--- src/rtl/dmem_arbiter.sv ---
// Arbiter sharing the single-port data BRAM between the CPU MEM stage and a debug/loader port.
// CPU has fixed priority; a saturating starvation counter forces one debug grant after STARVE_LIMIT losses.
module dmem_arbiter #(
  parameter int ADDR_W       = 12,
  parameter int STARVE_LIMIT = 4
) (
  input  logic              CPU_CLK,
  input  logic              CPU_RST,
  input  logic              cpu_req,
  input  logic [3:0]        cpu_we,
  input  logic [31:0]       cpu_addr,
  input  logic [31:0]       cpu_wdata,
  output logic              cpu_stall,
  output logic              cpu_rvalid,
  output logic [31:0]       cpu_rdata,
  input  logic              dbg_req,
  input  logic [3:0]        dbg_we,
  input  logic [31:0]       dbg_addr,
  input  logic [31:0]       dbg_wdata,
  output logic              dbg_gnt,
  output logic              dbg_rvalid,
  output logic [31:0]       dbg_rdata,
  output logic              mem_en,
  output logic [3:0]        mem_we,
  output logic [ADDR_W-1:0] mem_addr,
  output logic [31:0]       mem_wdata,
  input  logic [31:0]       mem_rdata
);

  localparam logic [3:0] LIMIT = 4'(STARVE_LIMIT);

  typedef enum logic {NORMAL, FORCE} arb_state_t;

  arb_state_t state_reg;
  logic [3:0] starve_cnt;
  logic [3:0] starve_next;
  logic       rd_cpu;
  logic       rd_dbg;
  logic       force_dbg;
  logic       cpu_gnt;

  // state_reg is FORCE exactly when starve_cnt == LIMIT, so it serves as the force term.
  assign force_dbg = dbg_req & (state_reg == FORCE);
  assign dbg_gnt   = dbg_req & (~cpu_req | force_dbg);
  assign cpu_gnt   = cpu_req & ~force_dbg;
  assign cpu_stall = cpu_req & ~cpu_gnt;
  assign mem_en    = cpu_gnt | dbg_gnt;

  always_comb begin
    mem_we    = 4'b0000;
    mem_addr  = '0;
    mem_wdata = 32'h0;
    if (cpu_gnt) begin
      mem_we    = cpu_we;
      mem_addr  = cpu_addr[ADDR_W+1:2];
      mem_wdata = cpu_wdata;
    end else if (dbg_gnt) begin
      mem_we    = dbg_we;
      mem_addr  = dbg_addr[ADDR_W+1:2];
      mem_wdata = dbg_wdata;
    end
  end

  always_comb begin
    starve_next = 4'd0;
    if (dbg_req && !dbg_gnt)
      starve_next = (starve_cnt >= LIMIT) ? LIMIT : starve_cnt + 4'd1;
  end

  always_ff @(posedge CPU_CLK) begin
    if (CPU_RST) begin
      starve_cnt <= 4'd0;
      state_reg  <= NORMAL;
      rd_cpu     <= 1'b0;
      rd_dbg     <= 1'b0;
    end else begin
      starve_cnt <= starve_next;
      state_reg  <= (starve_next == LIMIT) ? FORCE : NORMAL;
      rd_cpu     <= cpu_gnt & (cpu_we == 4'b0000);
      rd_dbg     <= dbg_gnt & (dbg_we == 4'b0000);
    end
  end

  assign cpu_rvalid = rd_cpu;
  assign dbg_rvalid = rd_dbg;
  assign cpu_rdata  = mem_rdata;
  assign dbg_rdata  = mem_rdata;

  // Byte-offset and out-of-range address bits are intentionally ignored.
  logic unused_addr_bits;
  assign unused_addr_bits = ^{cpu_addr[31:ADDR_W+2], cpu_addr[1:0],
                              dbg_addr[31:ADDR_W+2], dbg_addr[1:0]};

endmodule

--- config.mk ---
export PLATFORM = asap7
export DESIGN_NAME = dmem_arbiter
export DESIGN_NICKNAME = d
export VERILOG_FILES = /design/src/rtl/dmem_arbiter.sv
export SDC_FILE = /design/constraint.sdc
export NUM_CORES = 1
export LEC_CHECK = 0
export BUFFER_PORTS_ARGS = -buffer_cell BUFx2_ASAP7_75t_R
export CAP_MARGIN = 20
export CORE_MARGIN = 1
export CORE_UTILIZATION = 31
export CORNER = BC
export CTS_CLUSTER_DIAMETER = 25
export CTS_CLUSTER_SIZE = 12
export DETAILED_ROUTE_END_ITERATION = 10
export PLACE_DENSITY_LB_ADDON = 0.15
export SLEW_MARGIN = 25
export SYNTH_ARGS = -nofsm -noshare
export SYNTH_HDL_FRONTEND = slang
export SYNTH_SLANG_ARGS = --single-unit
--- constraint.sdc ---
# times in ps, capacitances in fF
create_clock -name CPU_CLK -period 380 [get_ports CPU_CLK]
set_input_delay 76 -clock CPU_CLK [delete_from_list [all_inputs] [get_ports CPU_CLK]]
set_output_delay 76 -clock CPU_CLK [all_outputs]
set_load 1 [all_outputs]
[After elaboration in Yosys (flattened, before gate mapping)]
Index checks and enable logic that the tools add are counted.
Storage, ports and cells
  bits in registers: 7
  latch bits: 0
  bits in writable memories: 0
  bits in read-only memories: 0
  input bits: 172
  output and inout bits: 117
  word-level logic and storage cells: 31
  memories kept: 0
Operators by class
  add/subtract/negate cells: 1
  $mul: 0
  div/mod/pow operators: 0
  $lt $le $gt $ge: 1
  equal/unequal tests: 1
  shift operators: 0
  muxes and demuxes: 9
  bitwise logic cells: 11
  reductions and logical operators: 4
Operator list (count)
  32-bit 2-to-1 mux: 2
  12-bit 2-to-1 mux: 2
  4-bit 2-to-1 mux: 4
  4-bit zero test: 2
  1-bit bitwise AND: 6
  4-bit by 1-bit adder with 4-bit output (second input constant): 1
  4-bit by 3-bit == test with 1-bit output (second input constant): 1
  4-bit by 3-bit greater-or-equal comparator with 1-bit output (second input constant): 1
  1-bit inverter: 3
  1-bit OR: 2
  1-bit logical AND: 1
  1-bit zero test: 1
  1-bit 2-to-1 mux: 1

[Longest topological paths before layout]
Gate-level depths: netlist (run 1).
  depth in word-level cells: 8
  depth in mapped cells: 5
  gate-level depth less buffers: 3

[Worst setup path before layout (run 1)]
No wires, ideal clock.
  path kind: input to output
  start point: input port dbg_req
  end point: output port mem_addr[0]
  data arrival time: 161.2 ps
  slack: 142.8 ps
  stages on the path: 5
  buffers on the path: 3
  cells stage by stage: BUFx6f AO21x2 BUFx6f BUFx12f AO32x1
On the way
  longest elaborated chain between the ends: 5
Ends and longest elaborated chain
  start, declared: line 16  | input logic dbg_req,
  1-bit bitwise AND: line 43  | assign force_dbg = dbg_req & (state_reg == FORCE);
  1-bit OR: line 44  | assign dbg_gnt = dbg_req & (~cpu_req | force_dbg);
  1-bit bitwise AND: line 44
  12-bit 2-to-1 mux: line 57  | end else if (dbg_gnt) begin
  12-bit 2-to-1 mux (*): line 53  | if (cpu_gnt) begin
  end, declared: line 25  | output logic [ADDR_W-1:0] mem_addr,
Every way passes the cells marked *; elsewhere a longest branch is shown, timed or not.

[Worst setup path in the final report (run 1)]
  start point: input port dbg_req
  end point: output port mem_wdata[29]
On the way
  longest elaborated chain between the ends: 5
Ends and longest elaborated chain
  1-bit bitwise AND: line 43
  1-bit OR: line 44
  1-bit bitwise AND: line 44
  32-bit 2-to-1 mux: line 57
  32-bit 2-to-1 mux (*): line 53
  end, declared: line 26  | output logic [31:0] mem_wdata,
Marks and branches as above.

==> flow_summary.ini, run 1 <==
[yosys]
yosysTopAreaCellShare = 0.298
syn_area_um2 = 19.6
synth_nets = 380
synth-main-ff-cell = DFFHQNx1
synthCells = 208
ys_ff_latch = 5
synth_area_leaders = BUFx2 (30%), AO32x1 (29%), AND2x2 (23%)
synth_most_common_cell = BUFx2
ys_seq_area_frac = 0.0745
postSynth.asyncResetShare = 0
ys_warn_count = 1
yosys.area.top_type = BUFx2
ys_types = 18
synth.avg_cell_area_um2 = 0.0941
synthTopCellsByCount = BUFx2 (80), AND2x2 (51), AO32x1 (48), INVx1 (7), DFFHQNx1 (5)

[power]
p_clk_frac = 0.185
combPwrFrac = 0.642
p_switching_uw = 35.7
power_density_mw_per_mm2 = 4530
ir_worst_vdd_uv = 932
p_int_uw = 83.2
swShare = 0.300
seqPwrFrac = 0.172
p_leak_uw = 0.0156

[sta]
hold_viol_final = 0
hold_slack_ps = 43.5
tightest_slew_ps = 192
final.min_clock_period_ps = 316
layout_setup_ws_ps = 63.8
fin_setup_tns_ps = 0
rsz0062_at_grt = no
skew_ps = 1.04
max_freq_mhz = 3160
setup_violations = 0
slew_headroom = 0.401
drv_slew = 0
timing.final.crit_share = 0.832

[clock_tree]
clock-sinks = 5
clock_path_buffers = 2
clk_pin_slew_ps = 9
cts_tree = built
htreeDepth = 1
insertion_delay_ps = 26
holdBufCountCts = 0
cts_inserted_buffers = 3
cts_resized = 0
post-cts-setup-buffers = 0
clock-root-buffer = BUFx2

[layout]
drive_above_1_share = 0.762
fin_util = 0.425
layout.nets = 454
n_antenna_cell = 0
finalInstanceArea_um2 = 26.3
area_delta_synth_final_pct = 34.1

[floorplan]
ios = 289
initial_core_util = 0.317
rows = 29
die_area_um2 = 98.9
core_um2 = 61.7
die_w_um = 9.95
dieHeight_um = 9.95

[routing]
drc = 0
routedWlPerCell_um = 1.91
wl_m3_um = 236
m2_length_um = 206
first_pass_iters = 4
final_antenna_net_count = 0
drt_iter0_drc = 57
routed_wl_um = 646
wl_m4_um = 115
vias = 2201
vias_per_cell = 6.49

[critical_path]
worstSetupEndpointType = output pin
cp-startpoint = dbg_req
worstPathArrival_ps = 240
worstPathRequired_ps = 304
r2r-start = starve_cnt[2]
startpoint_type = primary input
path_class = primary input to output pin
worstPathMaxFanout = 48

[global_routing]
grt_use_total = 0.0757
grt_max_degree = 52
grt_remaining_overflow = 0
grt_pass1_vias = 2183
grt_pass1_wl_um = 996

[placement]
io_buffers = 152
dpl-instance-area_um2 = 26.0
finalWeightedCongestion = 0.551
post-place-ws_ps = 66.5
dp_hpwl_um = 487

[min_path]
hold_class = flop to flop
hold_start = starve_cnt[1]

[status]
status = completed

[run]
drv_cap = 0
==> layout by cell type, fill, tap and decap left out, drive strengths merged <==
cell type and n:
INV 8, AO21 1, BUF 158, OR5 2
NAND2 1, AND2 51, XOR2 1, AND3 2
DFFHQN 5, AND4 1, OR2 1, NOR2 1
AO32 48, OA21 1
==> routing by layer <==
layer  track usage  part of all wire
M7               0                 0
M6          0.0119             0.011
M5          0.0509              0.12
M4          0.0455              0.18
M3           0.126              0.37
M2           0.148              0.32
==> area by class of cell <==
cell class | count | area (um2)
multi-input combinational | 110 | 11.2
timing repair buffer | 154 | 11.3
tap | 58 | 1.69
inverter | 8 | 0.365
fill | 342 | 35.5
sequential | 5 | 1.46
clock buffer | 4 | 0.292
==> worst max-delay path, cell delays in order <==
cell and delay (ps):
BUFx2 22, NAND2x1 85, AO32x1 32, BUFx2 15
==> cells by family after synthesis <==
kind of cell | share of synthesized area
buf+inv | 0.354
simple gates | 0.267
xor+xnor | 0.00819
flops | 0.0745
compound gates | 0.296
==> per-stage QoR <==
stage | cells | total power, uW
after floorplan | 208 | 75.7
after global placement | 335 | 97.7
after detailed placement | 335 | 97.7
after CTS | 339 | 120
after global routing | 339 | 125
final | 339 | 119
==> power groups by stage <==
| stage | clock network, uW | logic (uW) | registers, uW |
|---|---|---|---|
| after global routing | 23.9 | 80.1 | 20.5 |
| after CTS | 22.5 | 77.0 | 20.5 |
| after global placement | 0 | 76.7 | 21.0 |
| final | 22.0 | 76.4 | 20.5 |
| after detailed placement | 0 | 76.7 | 21.0 |
| after floorplan | 0 | 54.7 | 21.0 |
==> flip-flops by register name (all words and copies together), names as in the netlist <==
signal and cells:
starve_cnt 3, cpu_rvalid 1, dbg_rvalid 1
==> worst paths after layout <==
kind                   endpoint  slack, ps  depth (start not counted)
setup / recovery  mem_wdata[29]         64                          4
setup reg to reg     cpu_rvalid        239                          3
hold reg to reg   starve_cnt[2]         43                          2
hold / removal    starve_cnt[2]         43                          2
No activity file was read; power rests on OpenSTA's default activity.
==> run 2: changes to the inputs <==
CORE_UTILIZATION = 26   (was 31)
clock period = 270 ps   (was 380 ps; I/O delays follow)
==> run 2 against run 1 <==
Effect of this change:
- clock skew about the same
- hold slack better by 1.3 ps
- sequential power up 41%
- wire length up 2.8%
- first-iteration DRC count down 28%
- die area up 15%
- global-route usage down 0.96 points
- critical endpoint is now mem_wdata[1]
- largest cell class unchanged
- largest power group unchanged
==> flow_summary.ini, run 2 (same netlist as run 1, synthesis figures left out) <==
[critical_path]
cp_cell_sequence = BUFx2 -> BUFx3 -> AO32x1 -> BUFx2
worstPathArrival_ps = 173
worstPathRequired_ps = 216
path_class = primary input to output pin
critPathSlowestCell = AO32x1
crit_top_cell = BUFx2
startpoint_type = primary input
crit_path_max_incr_delay_ps = 33
worstSetupEndpointType = output pin
reg2reg_depth = 4
r2r_setup_slack_ps = 151
worstPathMaxFanout = 43

[placement]
dp.cells = 343
finalWeightedCongestion = 0.549
io_buffers = 152
dp_hpwl_um = 515

[layout]
top_register = starve_cnt
largest_reg_flops = 3
multi_input_area_um2 = 11.2
area_delta_synth_final_pct = 37.1
register_area_um2 = 1.46
layout.nets = 458
instances_no_fill = 347
final_cell_mix = BUFx2 (156), AND2x2 (51), AO32x1 (48)
n_antenna_cell = 0
drive_above_1_share = 0.765
nFillCells = 406
final_common_cell = BUFx2

[power]
swShare = 0.300
p_int_uw = 118
seqPwrFrac = 0.171
p_leak_uw = 0.0162
ir_worst_vdd_uv = 1340
p_clk_frac = 0.183
p_switching_uw = 50.6
combPwrFrac = 0.646
power_density_mw_per_mm2 = 6290

[sta]
rsz0062_at_grt = no
drv_slew = 0
setup_violations = 0
hold_viol_final = 0
max_freq_mhz = 4410
skew_ps = 1.01
fin_setup_tns_ps = 0
slew_headroom = 0.733
timing.final.crit_share = 0.840
tightest_slew_ps = 85.5
final.min_clock_period_ps = 227

[floorplan]
ios = 289
die_area_um2 = 114
dieHeight_um = 10.7
core_um2 = 72.3
die_w_um = 10.7
initial_core_util = 0.271
rows = 31

[clock_tree]
clock-root-buffer = BUFx2
insertion_delay_ps = 26
clock-sinks = 5
htreeDepth = 1
cts_inserted_buffers = 3
holdBufCountCts = 0
post-cts-setup-buffers = 0
cts_resized = 0
clock_path_buffers = 2
clk_pin_slew_ps = 9
cts_tree = built

[routing]
first_pass_iters = 3
wl_m3_um = 239
routed_wl_um = 664
vias = 2227
vias_per_cell = 6.42
final_antenna_net_count = 0
drc = 0
wl_m4_um = 117
m2_length_um = 208
drt_iter0_drc = 41
routedWlPerCell_um = 1.91

[global_routing]
grt_busiest_layer = M2
m4_usage = 0.0454
grt_pass1_vias = 2160
grt_pass1_wl_um = 1000
grt_max_degree = 52
grt_remaining_overflow = 0
grt_use_total = 0.0661
use_m2 = 0.129
grt_util_m3 = 0.101

[min_path]
hold_depth = 2
hold_class = flop to flop

[status]
status = completed

[run]
drv_cap = 0
run 2: power by group through the flow:
stage                     logic [uW]  registers (uW)  clock network [uW]
after floorplan                 76.9            29.6                   0
after global placement           110            29.6                   0
after detailed placement         110            29.6                   0
after CTS                        110            28.9                31.5
after global routing             114            28.9                32.8
final                            109            28.9                31.0
run 2: metal layers:
| metal | share of wire | up-vias |
|---|---|---|
| M1 | - | 840 |
| M2 | 0.31 | 1013 |
| M3 | 0.36 | 197 |
| M4 | 0.18 | 145 |
| M5 | 0.14 | 32 |
| M6 | 0.0060 | 0 |
| M7 | 0 | - |
run 2: critical path, delay by kind of cell:
family,cells,cell delay (ps)
compound gates,1,33
buf+inv,3,67
run 2: final timing paths:
check / start / endpoint
max: dbg_req / mem_wdata[1]
min: starve_cnt[1] / starve_cnt[2]
max reg2reg: starve_cnt[2] / cpu_rvalid
min reg2reg: starve_cnt[1] / starve_cnt[2]
run 2: metrics by stage:
| stage | setup WS [ps] | hold WS, ps | utilization | cell area (um2) | total power, uW |
|---|---|---|---|---|---|
| after global placement | 47.2 | 44.8 | 0.367 | 26.6 | 139 |
| after detailed placement | 47.9 | 43.2 | 0.367 | 26.6 | 139 |
| after floorplan | 76.8 | 42.1 | - | 19.6 | 106 |
| after global routing | 37.9 | 46.6 | 0.371 | 26.8 | 176 |
| after CTS | 45.3 | 44.5 | 0.371 | 26.8 | 170 |
| final | 43.2 | 44.8 | 0.371 | 26.8 | 169 |
run 2: cell type report:
cell class / instances / area share
clock buffers: 4 / 0.0109
inverters: 8 / 0.0136
multi-input cells: 110 / 0.417
flip-flops and latches: 5 / 0.0543
well taps: 62 / 0.0674
repair buffers: 158 / 0.437
==> run 3: changes to the inputs <==
CORE_UTILIZATION = 29   (was 26)
clock period = 235 ps   (was 270 ps; I/O delays follow)
==> run 3 against run 2 <==
Effect of this change:
- die area fell by 8.4%
- clock skew fell by 0.13 ps
- worst setup slack got worse by 26 ps
- combinational power rose by 17%
- flip-flop and latch count did not move
- critical path type is now flop to output pin
==> flow_summary.ini, run 3 (same netlist as run 1, synthesis figures left out) <==
[sta]
skew_ps = 0.875
drv_slew = 0
tightest_slew_ps = 60.4
hold_slack_ps = 39.5
setup_violations = 0
slew_headroom = 0.811
final.min_clock_period_ps = 218
max_freq_mhz = 4600
hold_viol_final = 0
rsz0062_at_grt = no
timing.final.crit_share = 0.926
fin_setup_tns_ps = 0

[routing]
wl_m3_um = 238
vias_per_cell = 6.37
drt_iter0_drc = 89
vias = 2224
drc = 0
final_antenna_net_count = 0
m2_length_um = 205
routedWlPerCell_um = 1.89
routed_wl_um = 659
wl_m4_um = 125
first_pass_iters = 2
highest_layer = M6

[run]
drv_cap = 0

[power]
p_int_uw = 137
swShare = 0.297
p_switching_uw = 58.1
p_clk_frac = 0.180
ir_worst_vdd_uv = 1800
power_density_mw_per_mm2 = 7190
p_leak_uw = 0.0166
seqPwrFrac = 0.170
power_uw = 196
combPwrFrac = 0.650

[layout]
instances_no_fill = 349
nFillCells = 372
top_register = starve_cnt
largest_reg_flops = 3
register_area_um2 = 1.46
fin_util = 0.412
drive_above_1_share = 0.768
multi_input_area_um2 = 11.2
n_antenna_cell = 0
layout.nets = 462
final_cell_mix = BUFx2 (156), AND2x2 (51), AO32x1 (48)
area_delta_synth_final_pct = 38.9
final_common_cell = BUFx2

[critical_path]
startpoint_type = flop
r2r_setup_slack_ps = 114
worstSetupEndpointType = output pin
worstPathMaxFanout = 15
worstPathArrival_ps = 171
path_class = flop to output pin
worstPathRequired_ps = 188

[global_routing]
grt_remaining_overflow = 0
grt_pass1_wl_um = 983
grt_max_degree = 42
grt_pass1_vias = 2250
grt_use_total = 0.0723

[clock_tree]
cts_tree = built
clock_path_buffers = 2
post-cts-setup-buffers = 0
holdBufCountCts = 0
clock-sinks = 5
cts_inserted_buffers = 3
cts_resized = 0
insertion_delay_ps = 26
clk_pin_slew_ps = 9
clock-root-buffer = BUFx2
htreeDepth = 1

[floorplan]
initial_core_util = 0.296
core_um2 = 66.0
die_w_um = 10.2
dieHeight_um = 10.2
die_area_um2 = 104
rows = 30
ios = 289

[placement]
dp_hpwl_um = 523
io_buffers = 152
dp.cells = 345
finalWeightedCongestion = 0.537

[min_path]
hold_class = primary input to flop

[status]
status = completed
==> run 3: worst paths after layout <==
path	end	startpoint	cells after the start
min reg2reg	starve_cnt[2]	starve_cnt[1]	2
max	mem_wdata[3]	starve_cnt[2]	5
max reg2reg	cpu_rvalid	starve_cnt[2]	4
min	cpu_rvalid	cpu_we[2]	3
==> run 3: power groups by stage <==
stage,registers [uW],logic [uW],clock network [uW]
6_report,33.2,127,35.2
5_1_grt,33.1,133,37.9
4_1_cts,33.2,128,36.0
3_5_place_dp,34.0,128,0
3_3_place_gp,34.0,128,0
2_1_floorplan,34.0,88.4,0
==> run 3: critical path, cell delays in order, from the launching register on <==
cell      delay [ps]
DFFHQNx1          38
INVx1             14
AO21x2            29
BUFx6f            19
AO32x1            25
BUFx2             14
==> run 3: cell type report <==
type                            count  share of cell area
Sequential cell                     5              0.0536
Timing Repair Buffer              162               0.446
Inverter                            8              0.0134
Clock buffer                        4              0.0107
Multi-Input combinational cell    110               0.412
Tap cell                           60              0.0643
==> run 3: through the flow <==
stage / setup WS [ps] / cell area (um2)
floorplan: 55.8 / 19.6
global placement: 32.9 / 26.9
detailed placement: 33.0 / 26.9
CTS: 17.2 / 27.2
global route: 10.8 / 27.2
finish: 17.4 / 27.2
==> run 3: metal layers <==
layer / global-route usage / vias to the layer above
M3: 0.123 / 196
M4: 0.0521 / 142
M7: 0 / -
M5: 0.0513 / 22
M2: 0.132 / 1016
M6: 0.00452 / 0
M1: - / 848
